==> src/rtl/instruction_fetch.sv <==
// instruction_fetch: tick-paced fetch stage between a synchronous instruction
// ROM and the execute stage, with PC wrap/skip handling and valid/ready output.
module instruction_fetch #(
  parameter int unsigned TICK_DIV    = 10000000,
  parameter int unsigned ADDR_W      = 5,
  parameter int unsigned LAST_ADDR   = 14,
  parameter int unsigned ROM_LATENCY = 1
) (
  input  logic              clk,
  input  logic              rst,
  output logic [ADDR_W-1:0] rom_addr,
  input  logic [7:0]        rom_data,
  output logic [7:0]        instr,
  output logic [4:0]        instr_opcode,
  output logic [2:0]        instr_operand,
  output logic              instr_valid,
  input  logic              instr_ready,
  input  logic              skip,
  input  logic              halt,
  output logic [ADDR_W-1:0] pc,
  output logic              tick,
  output logic              overrun
);

  localparam int unsigned DIV_W  = $clog2(TICK_DIV);
  localparam int unsigned WAIT_W = $clog2(ROM_LATENCY + 1);
  localparam int unsigned PC_WW  = ADDR_W + 1;

  typedef enum logic [1:0] {
    S_IDLE,
    S_ISSUE,
    S_WAIT,
    S_VALID
  } state_t;

  state_t             r_state;
  state_t             w_state_nxt;
  logic [DIV_W-1:0]   r_div;
  logic               r_tick;
  logic [WAIT_W-1:0]  r_wait;
  logic [ADDR_W-1:0]  r_rom_addr;
  logic [ADDR_W-1:0]  r_pc;
  logic [7:0]         r_instr;
  logic               r_valid;
  logic               r_overrun;
  logic               w_start;
  logic               w_capture;
  logic               w_accept;
  logic [PC_WW-1:0]   w_pc_sum;
  logic [PC_WW-1:0]   w_pc_wrap;
  logic [ADDR_W-1:0]  w_pc_nxt;

  // Free-running step divider; tick is registered so it lines up with count TICK_DIV-1
  always_ff @(posedge clk) begin
    if (rst) begin
      r_div  <= '0;
      r_tick <= 1'b0;
    end else begin
      r_div  <= (r_div == DIV_W'(TICK_DIV - 1)) ? '0 : r_div + DIV_W'(1);
      r_tick <= (r_div == DIV_W'(TICK_DIV - 2));
    end
  end

  // State register
  always_ff @(posedge clk) begin
    if (rst) begin
      r_state <= S_IDLE;
    end else begin
      r_state <= w_state_nxt;
    end
  end

  // Next-state and per-cycle control strobes
  always_comb begin
    w_state_nxt = r_state;
    w_start     = 1'b0;
    w_capture   = 1'b0;
    w_accept    = 1'b0;
    case (r_state)
      S_IDLE: begin
        if (r_tick && !halt) begin
          w_start     = 1'b1;
          w_state_nxt = S_ISSUE;
        end
      end
      S_ISSUE: begin
        w_state_nxt = S_WAIT;
      end
      S_WAIT: begin
        if (r_wait == '0) begin
          w_capture   = 1'b1;
          w_state_nxt = S_VALID;
        end
      end
      S_VALID: begin
        if (r_valid && instr_ready) begin
          w_accept    = 1'b1;
          w_state_nxt = S_IDLE;
        end
      end
      default: begin
        w_state_nxt = S_IDLE;
      end
    endcase
  end

  // Next PC: step by 1 or 2 and fold back past LAST_ADDR in one extra bit
  always_comb begin
    w_pc_sum  = {1'b0, r_pc} + (skip ? PC_WW'(2) : PC_WW'(1));
    w_pc_wrap = (w_pc_sum > PC_WW'(LAST_ADDR)) ? w_pc_sum - PC_WW'(LAST_ADDR + 1) : w_pc_sum;
    w_pc_nxt  = w_pc_wrap[ADDR_W-1:0];
  end

  // Fetch datapath: ROM address, latency counter, instruction capture, PC, overrun
  always_ff @(posedge clk) begin
    if (rst) begin
      r_rom_addr <= '0;
      r_wait     <= '0;
      r_instr    <= '0;
      r_valid    <= 1'b0;
      r_pc       <= '0;
      r_overrun  <= 1'b0;
    end else begin
      if (w_start) begin
        r_rom_addr <= r_pc;
      end
      if (r_state == S_ISSUE) begin
        r_wait <= WAIT_W'(ROM_LATENCY - 1);
      end else if ((r_state == S_WAIT) && (r_wait != '0)) begin
        r_wait <= r_wait - WAIT_W'(1);
      end
      if (w_capture) begin
        r_instr <= rom_data;
        r_valid <= 1'b1;
      end else if (w_accept) begin
        r_valid <= 1'b0;
        r_pc    <= w_pc_nxt;
      end
      if (r_tick && (r_state != S_IDLE)) begin
        r_overrun <= 1'b1;
      end
    end
  end

  assign rom_addr      = r_rom_addr;
  assign instr         = r_instr;
  assign instr_opcode  = r_instr[7:3];
  assign instr_operand = r_instr[2:0];
  assign instr_valid   = r_valid;
  assign pc            = r_pc;
  assign tick          = r_tick;
  assign overrun       = r_overrun;

endmodule

==> config.mk <==
export PLATFORM = ihp-sg13g2
export DESIGN_NAME = instruction_fetch
export DESIGN_NICKNAME = d
export VERILOG_FILES = /design/src/rtl/instruction_fetch.sv
export SDC_FILE = /design/constraint.sdc
export NUM_CORES = 1
export LEC_CHECK = 0
export ABC_CLOCK_PERIOD_IN_PS = 3300
export BUFFER_PORTS_ARGS = -buffer_cell sg13g2_buf_2
export CAP_MARGIN = 20
export CORE_MARGIN = 22
export CORE_UTILIZATION = 50
export CTS_BUF_LIST = sg13g2_buf_4
export CTS_CLUSTER_SIZE = 5
export DETAILED_ROUTE_END_ITERATION = 8
export GPL_TIMING_DRIVEN = 0
export HOLD_SLACK_MARGIN = 0.06
export MAX_ROUTING_LAYER = Metal4
export PLACE_DENSITY = 0.83
export SLEW_MARGIN = 20
export SYNTH_ARGS = -nofsm -noshare
export SYNTH_HDL_FRONTEND = slang
export SYNTH_SLANG_ARGS = --single-unit
==> constraint.sdc <==
create_clock -name clk -period 3.3 [get_ports clk]
set_clock_uncertainty 0.2 [all_clocks]
set_input_delay 0.66 -clock clk [delete_from_list [all_inputs] [get_ports clk]]
set_output_delay 0.66 -clock clk [all_outputs]
set_load 0.01 [all_outputs]
Yosys cells after proc, flatten, opt, wreduce, memory -nomap -nowiden
Cells that the tools add are included.

Add/sub/neg operators: 4. $lt $le $gt $ge: 1. Eq/ne operators: 8. Mux-type cells: 14. Bitwise logic cells: 1. Reduce and logical (&&, ||, !) cells: 12.

Operators with widths (count): 24-bit == test (second input constant) (2); 24-bit by 1-bit adder with 24-bit output (second input constant) (1); 1-bit two-way mux (8); 2-bit two-way mux (4); 2-bit case mux with 4 select lines (1); 5-bit by 2-bit adder with 6-bit output (1); 6-bit by 4-bit > comparator with 1-bit output (second input constant) (1); 2-bit inequality test (second input constant) (3); 5-bit two-way mux (1); 5-bit by 4-bit subtractor with 5-bit output (second input constant) (1); 2-bit == test (second input constant) (2); 1-bit logical AND (4); 2-bit nonzero test (2); 2-bit OR reduction (2); 3-bit AND reduction (1); 2-bit by 1-bit == test with 1-bit output (second input constant) (1); 2-bit logical NOT (1); 2-bit AND reduction (1); 1-bit logical NOT (1); 1-bit inverter (1); 1-bit subtractor (second input constant) (1).

Flip-flop bits (word level): 48. Bits of input ports: 13. Output and inout bits: 29. Logic and storage cells: 49.

Depth between registers and ports, before layout
Gate-level depths: netlist (run 1).

Depth after elaboration: 5. Mapped depth: 7. Mapped depth without buffers: 5.

Worst setup path after synthesis (run 1)
No wires, ideal clock.

Kind: input-to-reg. Start point: input port instr_ready. End point: register r_pc[2], in the netlist pc[2]. Setup time: 0.124 ns. Arrival: 1.249 ns. Required time: 2.976 ns. Path slack: 1.727 ns. Stages: 4. Path buffers: 0. Cells stage by stage: nand4_1 > nor4_1 > xnor2_1 > nor2_1.

Word-level cells in the longest chain between the ends: 4.

Ends and longest elaborated chain: from (decl) (RTL line 17) `input logic instr_ready,`; 1-bit logical AND (RTL line 96) `if (r_valid && instr_ready) begin`; 1-bit two-way mux (RTL line 96); 1-bit two-way mux (RTL line 79) `case (r_state)`; 2-bit AND reduction (no line); to (signal assigned) (RTL line 137) `r_pc <= w_pc_nxt;`; to (decl) (RTL line 42) `logic [ADDR_W-1:0] r_pc;`.

No other way between the ends. A chain may end at the register's enable or synchronous reset.

Worst setup path in the final report (run 1)
Start point: register r_div[2]. End point: register r_div[12].

Word-level cells in the longest chain between the ends: 2. Elaborated cells on any way between the ends: 3. Those cells by class: add/sub (1); eq/ne (1); reduce/logical (1).

Ends and longest elaborated chain: from (decl) (RTL line 38) `logic [DIV_W-1:0] r_div;`; from (signal assigned) (RTL line 59) `r_div <= (r_div == DIV_W'(TICK_DIV - 1)) ? '0 : r_div + DIV_W'(1);`; branches (longest 2 deep; another with 24-bit by 1-bit adder with 24-bit output).

Several ways; the timed one is not identified.

==> results of run 1 <==
==> final timing paths <==
kind	from	end	slack (ps)
worst max-delay path	r_div[2]$_SDFF_PP0_	r_div[12]$_SDFF_PP0_	1410
worst min-delay path	r_wait$_SDFFE_PP0P_	r_wait$_SDFFE_PP0P_	80
worst max register to register	r_div[2]$_SDFF_PP0_	r_div[12]$_SDFF_PP0_	1410
worst min register to register	r_wait$_SDFFE_PP0P_	r_wait$_SDFFE_PP0P_	80
==> cell usage in the layout, fill, tap and decap left out, types with 6 or more instances in the layout <==
master / n
inv_1: 10
buf_2: 41
dfrbpq_1: 48
nor4_1: 6
nand2_1: 35
and2_1: 8
tiehi: 48
xnor2_1: 13
o21ai_1: 9
buf_4: 10
a21oi_1: 20
nor3_1: 8
nand4_1: 10
xor2_1: 12
buf_1: 26
nand3_1: 8
nor2_1: 31
==> area by class of cell <==
cell class | count | area, µm² | share of cell area
plain buffers | 20 | 154.2 | 0.02925
clock buffers | 9 | 130.6 | 0.02478
inverters | 10 | 54.43 | 0.01032
multi-input cells | 184 | 1813 | 0.3438
flip-flops and latches | 48 | 2351 | 0.4460
tie cells | 48 | 348.4 | 0.06607
repair buffers | 48 | 420.9 | 0.07983
==> logic make-up after synthesis <==
family	Yosys count	share of synthesized area
AOI/OAI and AO/OA	32	0.06792
muxes	4	0.01657
DFF	48	0.5369
buffers and inverters	30	0.04764
other	1	0.001657
xor gates and xnor gates	25	0.08285
and+or+nand+nor	123	0.2465
==> layer usage <==
layer   part of all wire  up-vias  GRT usage
Metal3              0.38       55    0.07441
Metal5                 0        -          -
Metal4             0.040        0          0
Metal2              0.58      852     0.1516
Metal1                 -     1072          -
==> sequential cells by signal, indices dropped and copies added, names as in the netlist <==
| signal | cells |
|---|---|
| instr | 8 |
| r_wait | 1 |
| pc | 5 |
| r_state | 2 |
| rom_addr | 5 |
| instr_valid | 1 |
| overrun | 1 |
| tick | 1 |
| r_div | 24 |
==> worst register-to-register path: cells and delay by family, from the launching register on <==
family	cells	stage delay (ps)
simple gates	3	580
buf+inv	5	670
compound gates	1	100
flops	1	230
==> metrics by stage <==
| stage | hold slack (ps) | cells | worst slack, ps | instance area [µm²] |
|---|---|---|---|---|
| final | 77.37 | 367 | 1411 | 5273 |
| after global routing | 93.43 | 367 | 1279 | 5273 |
| after CTS | 80.88 | 367 | 1400 | 5273 |
| after detailed placement | 68.66 | 358 | 1208 | 5142 |
| after global placement | 67.00 | 350 | 1496 | 5084 |
| after floorplan | 56.48 | 310 | 1727 | 4721 |
==> power groups by stage <==
stage | logic [mW] | clock network (mW) | registers (mW)
after floorplan | 0.0146 | 0 | 0.800
after global placement | 0.0220 | 0 | 0.801
after detailed placement | 0.0236 | 0 | 0.801
after CTS | 0.0236 | 0.225 | 0.790
after global routing | 0.0278 | 0.244 | 0.790
final | 0.0247 | 0.215 | 0.791
==> results by stage, run 1 <==
Clock network:
- The clock latency reported for the late side of the worst-skew pair is approximately 220 ps.
- The number of buffers inserted for hold repair after clock tree synthesis is 0.
- The clock sink total is 48.
- The tree is rooted in a buf_4.
- The setup fix buffers added after clock tree synthesis is 0.
- The TritonCTS clock tree is done.
- Counting the buffers created by CTS gives 9.
- The number of gates resized after CTS was 0.
- The maximum level of the CTS H-tree is 3.
- Clock-pin slew was measured on the worst setup and hold paths at ~40 ps.
- The clock passes through at most 2 buffers.

Power:
- The switching power summed over all nets is around 130 µW.
- The worst-case IR drop observed on VDD is approximately 0.0017 V.
- The portion of total power attributed to combinational logic is 0.024.
- The analysis attributes to cell leakage a power of ~220 nW.
- The internal cell power is between 800 and 900 µW.
- The part of the total power dissipated in sequential elements is 0.767.
- The part of the power in the clock network is 0.209.
- The design draws 1.031 mW.
- Of the total power, the share spent switching nets is 0.1307.
- Dividing total power by cell area gives a power density of about 200 nW/µm².

Critical path:
- Counting cells, the worst reg-to-reg path comes to 9.
- The required time of the worst setup path is 3200 ps.
- The endpoint type of the worst setup path is a flop.
- The worst path buffer plus inverter count is 5.
- For the worst setup path, the data arrival time is 1790 ps.
- The maximum fanout along the worst path is 8.
- The signal on the critical path passes through nand4_1, nor2_1, inv_1, o21ai_1, buf_2, buf_1, buf_4, buf_1, nor2_1.
- STA classifies the critical path startpoint as a flop.
- The critical path runs through a total of 9 cells.
- Among all stages on the critical path, the largest delay is contributed by nand4_1.
- Broken down by cell family, the worst path's largest delay share belongs to buffers and inverters.
- The critical path class is reg -> reg.
- The maximum cell stage delay along the critical path is roughly 300 ps.

Logic synthesis:
- Of the post-synthesis cell area, the dominant cell type holds 0.5369.
- The cell with the most instances after synthesis is dfrbpq_1.
- By area the synthesized netlist is led by dfrbpq_1, nand2_1, nor2_1, xnor2_1, a21oi_1.
- After synthesis, the most frequently instantiated cells are dfrbpq_1, nand2_1, nor2_1.
- The post-synthesis cell type with the largest combined area is dfrbpq_1.
- The post-synthesis cell area is ~4400 µm².
- The dominant synthesized flop cell is dfrbpq_1.
- The synthesized area per cell is around 17 µm².
- For this run, the register share of the synthesized area comes to 0.5369.
- In the synthesized netlist, the number of instances is roughly 260.
- The synthesized design contains 48 register bits.
- After synthesis, the netlist uses 27 different library cells.
- For this run, the number of Yosys warnings is 1.

Timing:
- Setup violations remaining at the end of the flow were counted as 0.
- The hold violation total from the final report is 0.
- The minimum clock period after layout is roughly 1900 ps.
- Based on the critical path, the design can be clocked at up to ~0.53 GHz.
- The summed negative setup slack over all endpoints is 0 ps.
- The post-route clock period utilization is 0.5723.
- The number of max-slew violations in the final report is 0.
- The number of max-fanout violations in the final report is 0.
- The actual transition at the worst max-transition pin is ~340 ps.
- The worst pin sits at a relative slew slack of 0.8639.
- Setup repair after global routing left no endpoint under its margin.

Global routing:
- The first global-routing pass estimated ~12 mm of wire.
- The sum of overflow across all layers after global routing is 0.
- The number of antenna violations at the first check in global routing is 0.
- The number of global-route vias before repair is between 1500 and 2000.
- The total global-route track usage is 0.07523.
- Entering global routing, the biggest net connects 9 pins.

Drt:
- Summed over all nets, wire length on Metal3 after detailed routing comes to roughly 2.8 mm.
- The antenna violation net count after detailed routing is 0.
- In the final routing, the length of wire on Metal2 measures ~4.3 mm.
- After detailed routing, the average wire length per cell comes to about 20 µm.
- For this run, the detailed router's first-pass iteration total came to 4.
- Summed over all layers, the routed wires come to approximately 7.4 mm.
- The Metal4 routed wirelength is roughly 300 µm.
- In this run, the number of DRC markers left after iteration 0 of detailed routing was 86.
- The routed layout has 1979 vias.
- Using the TritonRoute via totals, the vias-per-cell ratio works out to about 5.4.
- After detailed routing, the number of remaining DRC violations is 0.

Cells and area:
- The total inserted antenna cells is 0.
- Of the cells placed in the final design, the portion with a size suffix greater than 1 is 0.1499.
- After the last flow step, the layout net total stands at 382.
- The final-layout fill cell count is around 440.
- Measured on the finished design, the core utilization comes to 0.6241.
- The area growth from synthesis to final layout is 20.38%.

Floorplanning:
- The area of the core is 8448 µm².
- The starting density of the core is 0.5185.
- From left edge to right edge, the die measures around 140 µm.
- 42 I/O pins were placed.
- The floorplan has 24 rows.
- During tapcell insertion the tool placed 0 well taps.
- The area of the die is between 15000 and 20000 µm².
- The die extent in y is 137.6 µm.

Placed design:
- Routability-driven placement finished with a final weighted congestion of around 0.64.
- Input and output buffers added on the ports amount to 40.
- The estimated wirelength of the detail-placed design is 5.894 mm.

Worst hold path:
- The class of the tightest hold or removal check is reg -> reg.
- The cell count of the worst hold path is 1.

Run:
- The tool flagged a number of max-cap violations equal to 0.

Outcome:
- The run finished with clean final reports.
(Power assumes the default switching activity.)
==> inputs of run 2 (changes only) <==
ABC_CLOCK_PERIOD_IN_PS = 1900   (was 3300)
clock period = 1.9 ns   (was 3.3 ns; I/O delays follow)
==> run 2 against run 1 <==
Sequential cell count did not move. Critical path depth did not move. Utilization rose by 0.17 points. Register-to-register slack got worse by 1300 ps.
==> results by stage, run 2 (same netlist as run 1, synthesis figures left out) <==
Outcome:
- Run status: finished, final reports clean (unchanged).

Cells and area:
- The utilization of the core after routing was 0.6259 (was 0.6241).
- The area growth from synthesis to final layout is 20.71% (was 20.38%).
- The total area of sequential cells is 2351 µm² (unchanged).
- The final-layout fill cell count is 438 (was 439).
- The multi-input logic area is 1813 µm² (unchanged).
- Leading cell types in the layout, fill and taps excluded: dfrbpq_1, tiehi, buf_2, nand2_1, nor2_1 (unchanged).
- The post-route non-filler standard cell count came to 369 (was 367).
- The final layout net count was 384 (was 382).
- The flip-flop count of the largest register, all copies and words added is 24 (unchanged).
- The fraction of final layout cells sized beyond drive strength 1 is 0.1491 (was 0.1499).
- The largest register by flop count is r_div (unchanged).
- The final instance area is 5287 µm² (was 5273 µm²).
- The total inserted antenna cells is 0 (unchanged).

Power:
- The largest vdd supply drop is 0.002920 V (was 0.001674 V).
- The leakage power figure came to 221.4 nW (was 222.0 nW).
- The post-layout total power is 1.790 mW (was 1.031 mW).
- The total power divided by cell area is 338.6 nW/µm² (was 195.5 nW/µm²).

Clock network:
- The clock latency reported for the late side of the worst-skew pair was 220 ps (about the same).
- The maximum level of the CTS H-tree is 3 (unchanged).
- The number of buffers inserted for hold repair after clock tree synthesis is 0 (unchanged).
- The number of buffers created by CTS is 9 (unchanged).
- The clock sink total was 48 (unchanged).
- The buffer cell driving the clock tree root is buf_4 (unchanged).
- The TritonCTS clock tree is done (unchanged).
- The total of cells resized after clock tree synthesis was 0 (unchanged).
- The clock slew at the register clock pins of the worst setup and hold paths is 40 ps (about the same).
- The maximum number of buffers from clock root to sink is 2 (unchanged).

Floorplanning:
- The die extent in y is 137.6 µm (unchanged).
- The starting density of the core was 0.5185 (unchanged).
- The count of boundary I/O pins is 42 (unchanged).
- The area of the core is 8448 µm² (unchanged).
- The placement row count is 24 (unchanged).
- The area of the die was 18930 µm² (unchanged).
- The die boundary width was 137.6 µm (unchanged).
- The tap cell instance count is 0 (unchanged).

Worst hold path:
- The class of the tightest hold or removal check is reg -> reg (unchanged).

Critical path:
- The type of origin of the critical path was a flop (unchanged).
- The endpoint type of the worst setup path is a flop (unchanged).
- The required time of the worst setup path is 1800 ps (was 3200 ps).
- The data arrival time of the critical path came to 1670 ps (was 1790 ps).
- The critical path class is reg -> reg (unchanged).
- The maximum fanout along the worst path is 8 (unchanged).

Timing:
- RSZ-0062 raised after global routing: no (unchanged).
- The number of max-fanout violations in the final report is 0 (unchanged).
- The maximum clock rate is 0.5655 GHz (was 0.5295 GHz).
- The number of max-slew violations in the final report is 0 (unchanged).
- The slack of the critical path was 131.8 ps (was 1411 ps).
- The actual transition at the worst max-transition pin is 343.7 ps (was 341.2 ps).
- The minimum hold slack is 77.36 ps (was 77.37 ps).
- The hold violation total from the final report was 0 (unchanged).
- The summed negative setup slack over all endpoints is 0 ps (unchanged).
- The count of final setup violators is 0 (unchanged).
- The worst slew slack as a fraction of its limit is 0.8629 (was 0.8639).
- The post-route clock period utilization is 0.9306 (was 0.5723).
- The minimum clock period after layout is 1768 ps (was 1889 ps).

Global routing:
- The number of global-route vias before repair is 1935 (was 1932).
- The maximum number of pins on one net before global-route repair was 9 (unchanged).
- The sum of overflow across all layers after global routing is 0 (unchanged).
- The wire length of the first global-routing pass is 11.77 mm (was 11.74 mm).
- The number of antenna violations at the first check in global routing is 0 (unchanged).
- The total global-route track usage is 0.07545 (was 0.07523).

Drt:
- The final wirelength is 7.411 mm (was 7.401 mm).
- The total vias in the final route is 1990 (was 1979).
- The number of vias per cell after detailed routing was 5.393 (was 5.392).
- The detailed-router iteration count before antenna repair is 4 (unchanged).
- The detailed-route wire length per cell is 20.08 µm (was 20.17 µm).
- The count of unresolved DRC violations after routing came to 0 (unchanged).
- The antenna violation net count after detailed routing is 0 (unchanged).
- The number of DRC violations after detailed-routing iteration 0 is 93 (was 86).

Placed design:
- The worst slack after detailed placement was 20.94 ps (was 1208 ps).
- The count of buffers from port buffering is 40 (unchanged).
- The instance area after placement is 5142 µm² (unchanged).
- The cell count after placement came to 358 (unchanged).
- The estimated wirelength of the detail-placed design is 5.894 mm (unchanged).
- The weighted congestion at the end of routability-driven global placement was 0.6360 (unchanged).

Run:
- The max-cap violation count is 0 (unchanged).
==> run 2: worst paths after layout <==
path | from | end | slack [ps] | depth (start not counted)
worst max-delay path | r_div[6]$_SDFF_PP0_ | r_div[10]$_SDFF_PP0_ | 130 | 9
worst min-delay path | r_wait$_SDFFE_PP0P_ | r_wait$_SDFFE_PP0P_ | 80 | 1
worst max register to register | r_div[6]$_SDFF_PP0_ | r_div[10]$_SDFF_PP0_ | 130 | 9
worst min register to register | r_wait$_SDFFE_PP0P_ | r_wait$_SDFFE_PP0P_ | 80 | 1
==> run 2: layout make-up <==
class | instances | area share
Buffer | 20 | 0.02917
Clock buffer | 9 | 0.02471
Inverter | 10 | 0.01030
Multi-Input combinational cell | 184 | 0.3428
Sequential cell | 48 | 0.4447
Tie cell | 48 | 0.06589
Timing Repair Buffer | 50 | 0.08236
==> run 2: metal layers <==
layer / vias to the layer above / wire length (µm) / track usage
Metal3: 53 / 2837 / 0.07460
Metal5: - / 0 / -
Metal2: 861 / 4244 / 0.1520
Metal1: 1076 / - / -
Metal4: 0 / 329 / 0
==> run 2: what timing repair did <==
action,4_1_cts,5_1_grt
setup endpoints to repair,1,7
pin swaps,1,1
setup buffers,1,1
endpoints found under the hold margin,0,0
==> run 2: critical path, cell delays in order, from the launching register on <==
cell      delay [ps]
dfrbpq_1         240
inv_1             50
nor4_1           170
nand4_1          170
o21ai_1          120
buf_2            110
buf_1            180
buf_4            150
buf_1            170
nor2_1            90
==> run 2: report_power, final <==
group / total [mW] / internal, mW / switching (mW)
clock network: 0.374 / 0.174 / 0.199
logic: 0.0429 / 0.0137 / 0.0291
registers: 1.37 / 1.37 / 0.00509
==> inputs of run 3 (changes only) <==
ABC_CLOCK_PERIOD_IN_PS = 1800   (was 1900)
clock period = 1.8 ns   (was 1.9 ns; I/O delays follow)
==> run 3 against run 2 <==
Global-route usage is the same. Highest routed layer unchanged. Largest power group unchanged. Worst setup slack lost 18 ps. First-iteration DRC count increased by 2.2%.
==> results by stage, run 3 (same netlist as run 1, synthesis figures left out) <==
Critical path:
- The critical-path cell with the highest stage delay is dfrbpq_1 (unchanged).
- The logic depth of the worst setup path including buffers came to 9 (unchanged).
- The required time of the worst setup path is 1700 ps (was 1800 ps).
- The critical path class is reg -> reg (unchanged).
- The cell repeated most along the worst path was buf_2 (was buf_1).
- The maximum cell stage delay along the critical path was 240 ps (about the same).
- The end of the worst register-to-register path is r_div[10]$_SDFF_PP0_ (unchanged).
- The worst reg-to-reg path cell count is 9 (unchanged).
- The source of the critical timing path is r_div[6]$_SDFF_PP0_ (unchanged).
- The family of cells with the greatest summed delay on the critical path is buffers and inverters (unchanged).
- The maximum fanout along the worst path was 8 (unchanged).
- The worst path buffer plus inverter count is 5 (unchanged).
- The type of origin of the critical path was a flop (unchanged).
- The capturing instance or port of the critical path was r_div[10]$_SDFF_PP0_ (unchanged).
- Cells traversed along the worst timing path: inv_1, nor4_1, nand4_1, o21ai_1, buf_2, buf_2, buf_4, buf_1, nor2_1 (was inv_1, nor4_1, nand4_1, o21ai_1, buf_2, buf_1, buf_4, buf_1, nor2_1).
- The endpoint type of the worst setup path was a flop (unchanged).
- The setup slack on the worst flop-to-flop path is 110 ps (was 130 ps).
- The data arrival time of the critical path came to 1590 ps (was 1670 ps).
- The worst flop-to-flop path startpoint is r_div[6]$_SDFF_PP0_ (unchanged).

Floorplanning:
- The area of the die is 18930 µm² (unchanged).
- The placement row count is 24 (unchanged).
- The starting density of the core is 0.5185 (unchanged).
- The tap cell instance count is 0 (unchanged).
- The die boundary width is 137.6 µm (unchanged).
- The die extent in y is 137.6 µm (unchanged).
- The count of boundary I/O pins is 42 (unchanged).
- The area of the core was 8448 µm² (unchanged).

Placed design:
- The weighted congestion at the end of routability-driven global placement is 0.6360 (unchanged).
- The worst slack after detailed placement came to -79.06 ps (was 20.94 ps).
- The estimated wirelength of the detail-placed design is 5.894 mm (unchanged).
- The count of buffers from port buffering came to 40 (unchanged).

Timing:
- The hold violation total from the final report is 0 (unchanged).
- The post-route clock period utilization is 0.9369 (was 0.9306).
- The minimum hold slack is 77.61 ps (was 77.36 ps).
- The slack of the critical path is 113.5 ps (was 131.8 ps).
- The number of max-fanout violations in the final report was 0 (unchanged).
- The actual transition at the worst max-transition pin is 343.7 ps (unchanged).
- The minimum clock period after layout is 1686 ps (was 1768 ps).
- The number of max-slew violations in the final report came to 0 (unchanged).
- The count of final setup violators is 0 (unchanged).
- The maximum clock rate came to 0.5930 GHz (was 0.5655 GHz).
- The worst slew slack as a fraction of its limit is 0.8629 (unchanged).

Drt:
- The number of DRC violations after detailed-routing iteration 0 is 95 (was 93).
- The detailed-router iteration count before antenna repair is 4 (unchanged).
- The Metal4 routed wirelength was 334 µm (was 329 µm).
- The total routed wire length on the Metal2 layer is 4.237 mm (was 4.244 mm).
- The final wirelength was 7.410 mm (was 7.411 mm).
- The routed wire length on Metal3 is 2.838 mm (was 2.837 mm).
- The antenna violation net count after detailed routing was 0 (unchanged).
- The detailed-route wire length per cell came to 20.08 µm (about the same).
- The count of unresolved DRC violations after routing came to 0 (unchanged).
- The total vias in the final route is 1993 (was 1990).
- The number of vias per cell after detailed routing is 5.401 (was 5.393).

Cells and area:
- The total inserted antenna cells was 0 (unchanged).
- The flip-flop count of the largest register, all copies and words added is 24 (unchanged).
- The final-layout fill cell count is 437 (was 438).
- The utilization of the core after routing is 0.6261 (was 0.6259).
- The area growth from synthesis to final layout is 20.75% (was 20.71%).
- Leading cell types in the layout, fill and taps excluded: dfrbpq_1, tiehi, buf_2, nand2_1, nor2_1 (unchanged).
- The fraction of final layout cells sized beyond drive strength 1 is 0.1518 (was 0.1491).
- The largest register by flop count is r_div (unchanged).
- The final layout net count came to 384 (unchanged).

Worst hold path:
- The class of the tightest hold or removal check was reg -> reg (unchanged).
- The beginning of the worst hold path is r_wait$_SDFFE_PP0P_ (unchanged).
- The cell count of the worst hold path is 1 (unchanged).

Clock network:
- The clock sink total is 48 (unchanged).
- The maximum number of buffers from clock root to sink is 2 (unchanged).
- The clock slew at the register clock pins of the worst setup and hold paths came to 40 ps (about the same).
- The maximum level of the CTS H-tree came to 3 (unchanged).
- The number of buffers created by CTS is 9 (unchanged).
- The clock latency reported for the late side of the worst-skew pair was 220 ps (about the same).
- The buffer cell driving the clock tree root is buf_4 (unchanged).
- The number of buffers inserted for hold repair after clock tree synthesis is 0 (unchanged).
- The TritonCTS clock tree is done (unchanged).

Power:
- The total power divided by cell area was 357.4 nW/µm² (was 338.6 nW/µm²).
- The leakage power figure is 221.5 nW (was 221.4 nW).
- The largest vdd supply drop came to 0.003082 V (was 0.002920 V).
- The post-layout total power is 1.890 mW (was 1.790 mW).

Global routing:
- The number of global-route vias before repair was 1935 (unchanged).
- The wire length of the first global-routing pass was 11.77 mm (unchanged).
- The sum of overflow across all layers after global routing is 0 (unchanged).
- The number of antenna violations at the first check in global routing is 0 (unchanged).
- The maximum number of pins on one net before global-route repair is 9 (unchanged).
- The total global-route track usage is 0.07545 (unchanged).

Run:
- The max-cap violation count was 0 (unchanged).

Outcome:
- Run status: finished, final reports clean (unchanged).
==> run 3: cell count changes in the layout (fill, tap and decap cells not counted) <==
cell | previous run | this run
buf_1 | 28 | 27
buf_2 | 41 | 42
==> run 3: worst min path at each step <==
stage	end	slack [ps]
2_1_floorplan	r_wait$_SDFFE_PP0P_	60
3_3_place_gp	r_wait$_SDFFE_PP0P_	70
3_5_place_dp	r_wait$_SDFFE_PP0P_	70
4_1_cts	r_wait$_SDFFE_PP0P_	80
5_1_grt	instr[6]$_SDFFE_PP0P_	90
6_report	r_wait$_SDFFE_PP0P_	80
==> run 3: layout make-up <==
type,count,area (µm²),area share
sequential,48,2351,0.4446
multi-input combinational,184,1813,0.3427
timing repair buffer,50,437.3,0.08268
tie,48,348.4,0.06587
buffer,20,154.2,0.02916
clock buffer,9,130.6,0.02470
inverter,10,54.43,0.01029
==> run 3: what timing repair did <==
item                                    in CTS  in global routing
hold endpoints to repair                     0                  0
cloned                                       0                  0
endpoints found under the setup margin       8                  8
resized for setup                            1                  0
pin swaps                                    1                  1
setup buffers                                1                  1
==> run 3: report_power, final <==
part | switching [mW] | total, mW | internal [mW]
sequential | 0.00538 | 1.45 | 1.44
combinational | 0.0307 | 0.0455 | 0.0147
clock | 0.211 | 0.395 | 0.184
total | 0.247 | 1.89 | 1.64
==> run 3: stage by stage <==
step / std cells / TNS (ps) / area (µm²)
6_report: 369 / 0 / 5289
5_1_grt: 369 / -2.555 / 5289
3_5_place_dp: 358 / -521.9 / 5142
3_3_place_gp: 350 / 0 / 5084
2_1_floorplan: 310 / 0 / 4721
4_1_cts: 368 / 0 / 5282
==> run 3: routing by layer <==
metal | vias to the layer above | share of wire | global-route usage
Metal1 | 1075 | - | -
Metal2 | 860 | 0.57 | 0.1520
Metal3 | 58 | 0.38 | 0.07460
Metal4 | 0 | 0.045 | 0
Metal5 | - | 0 | -
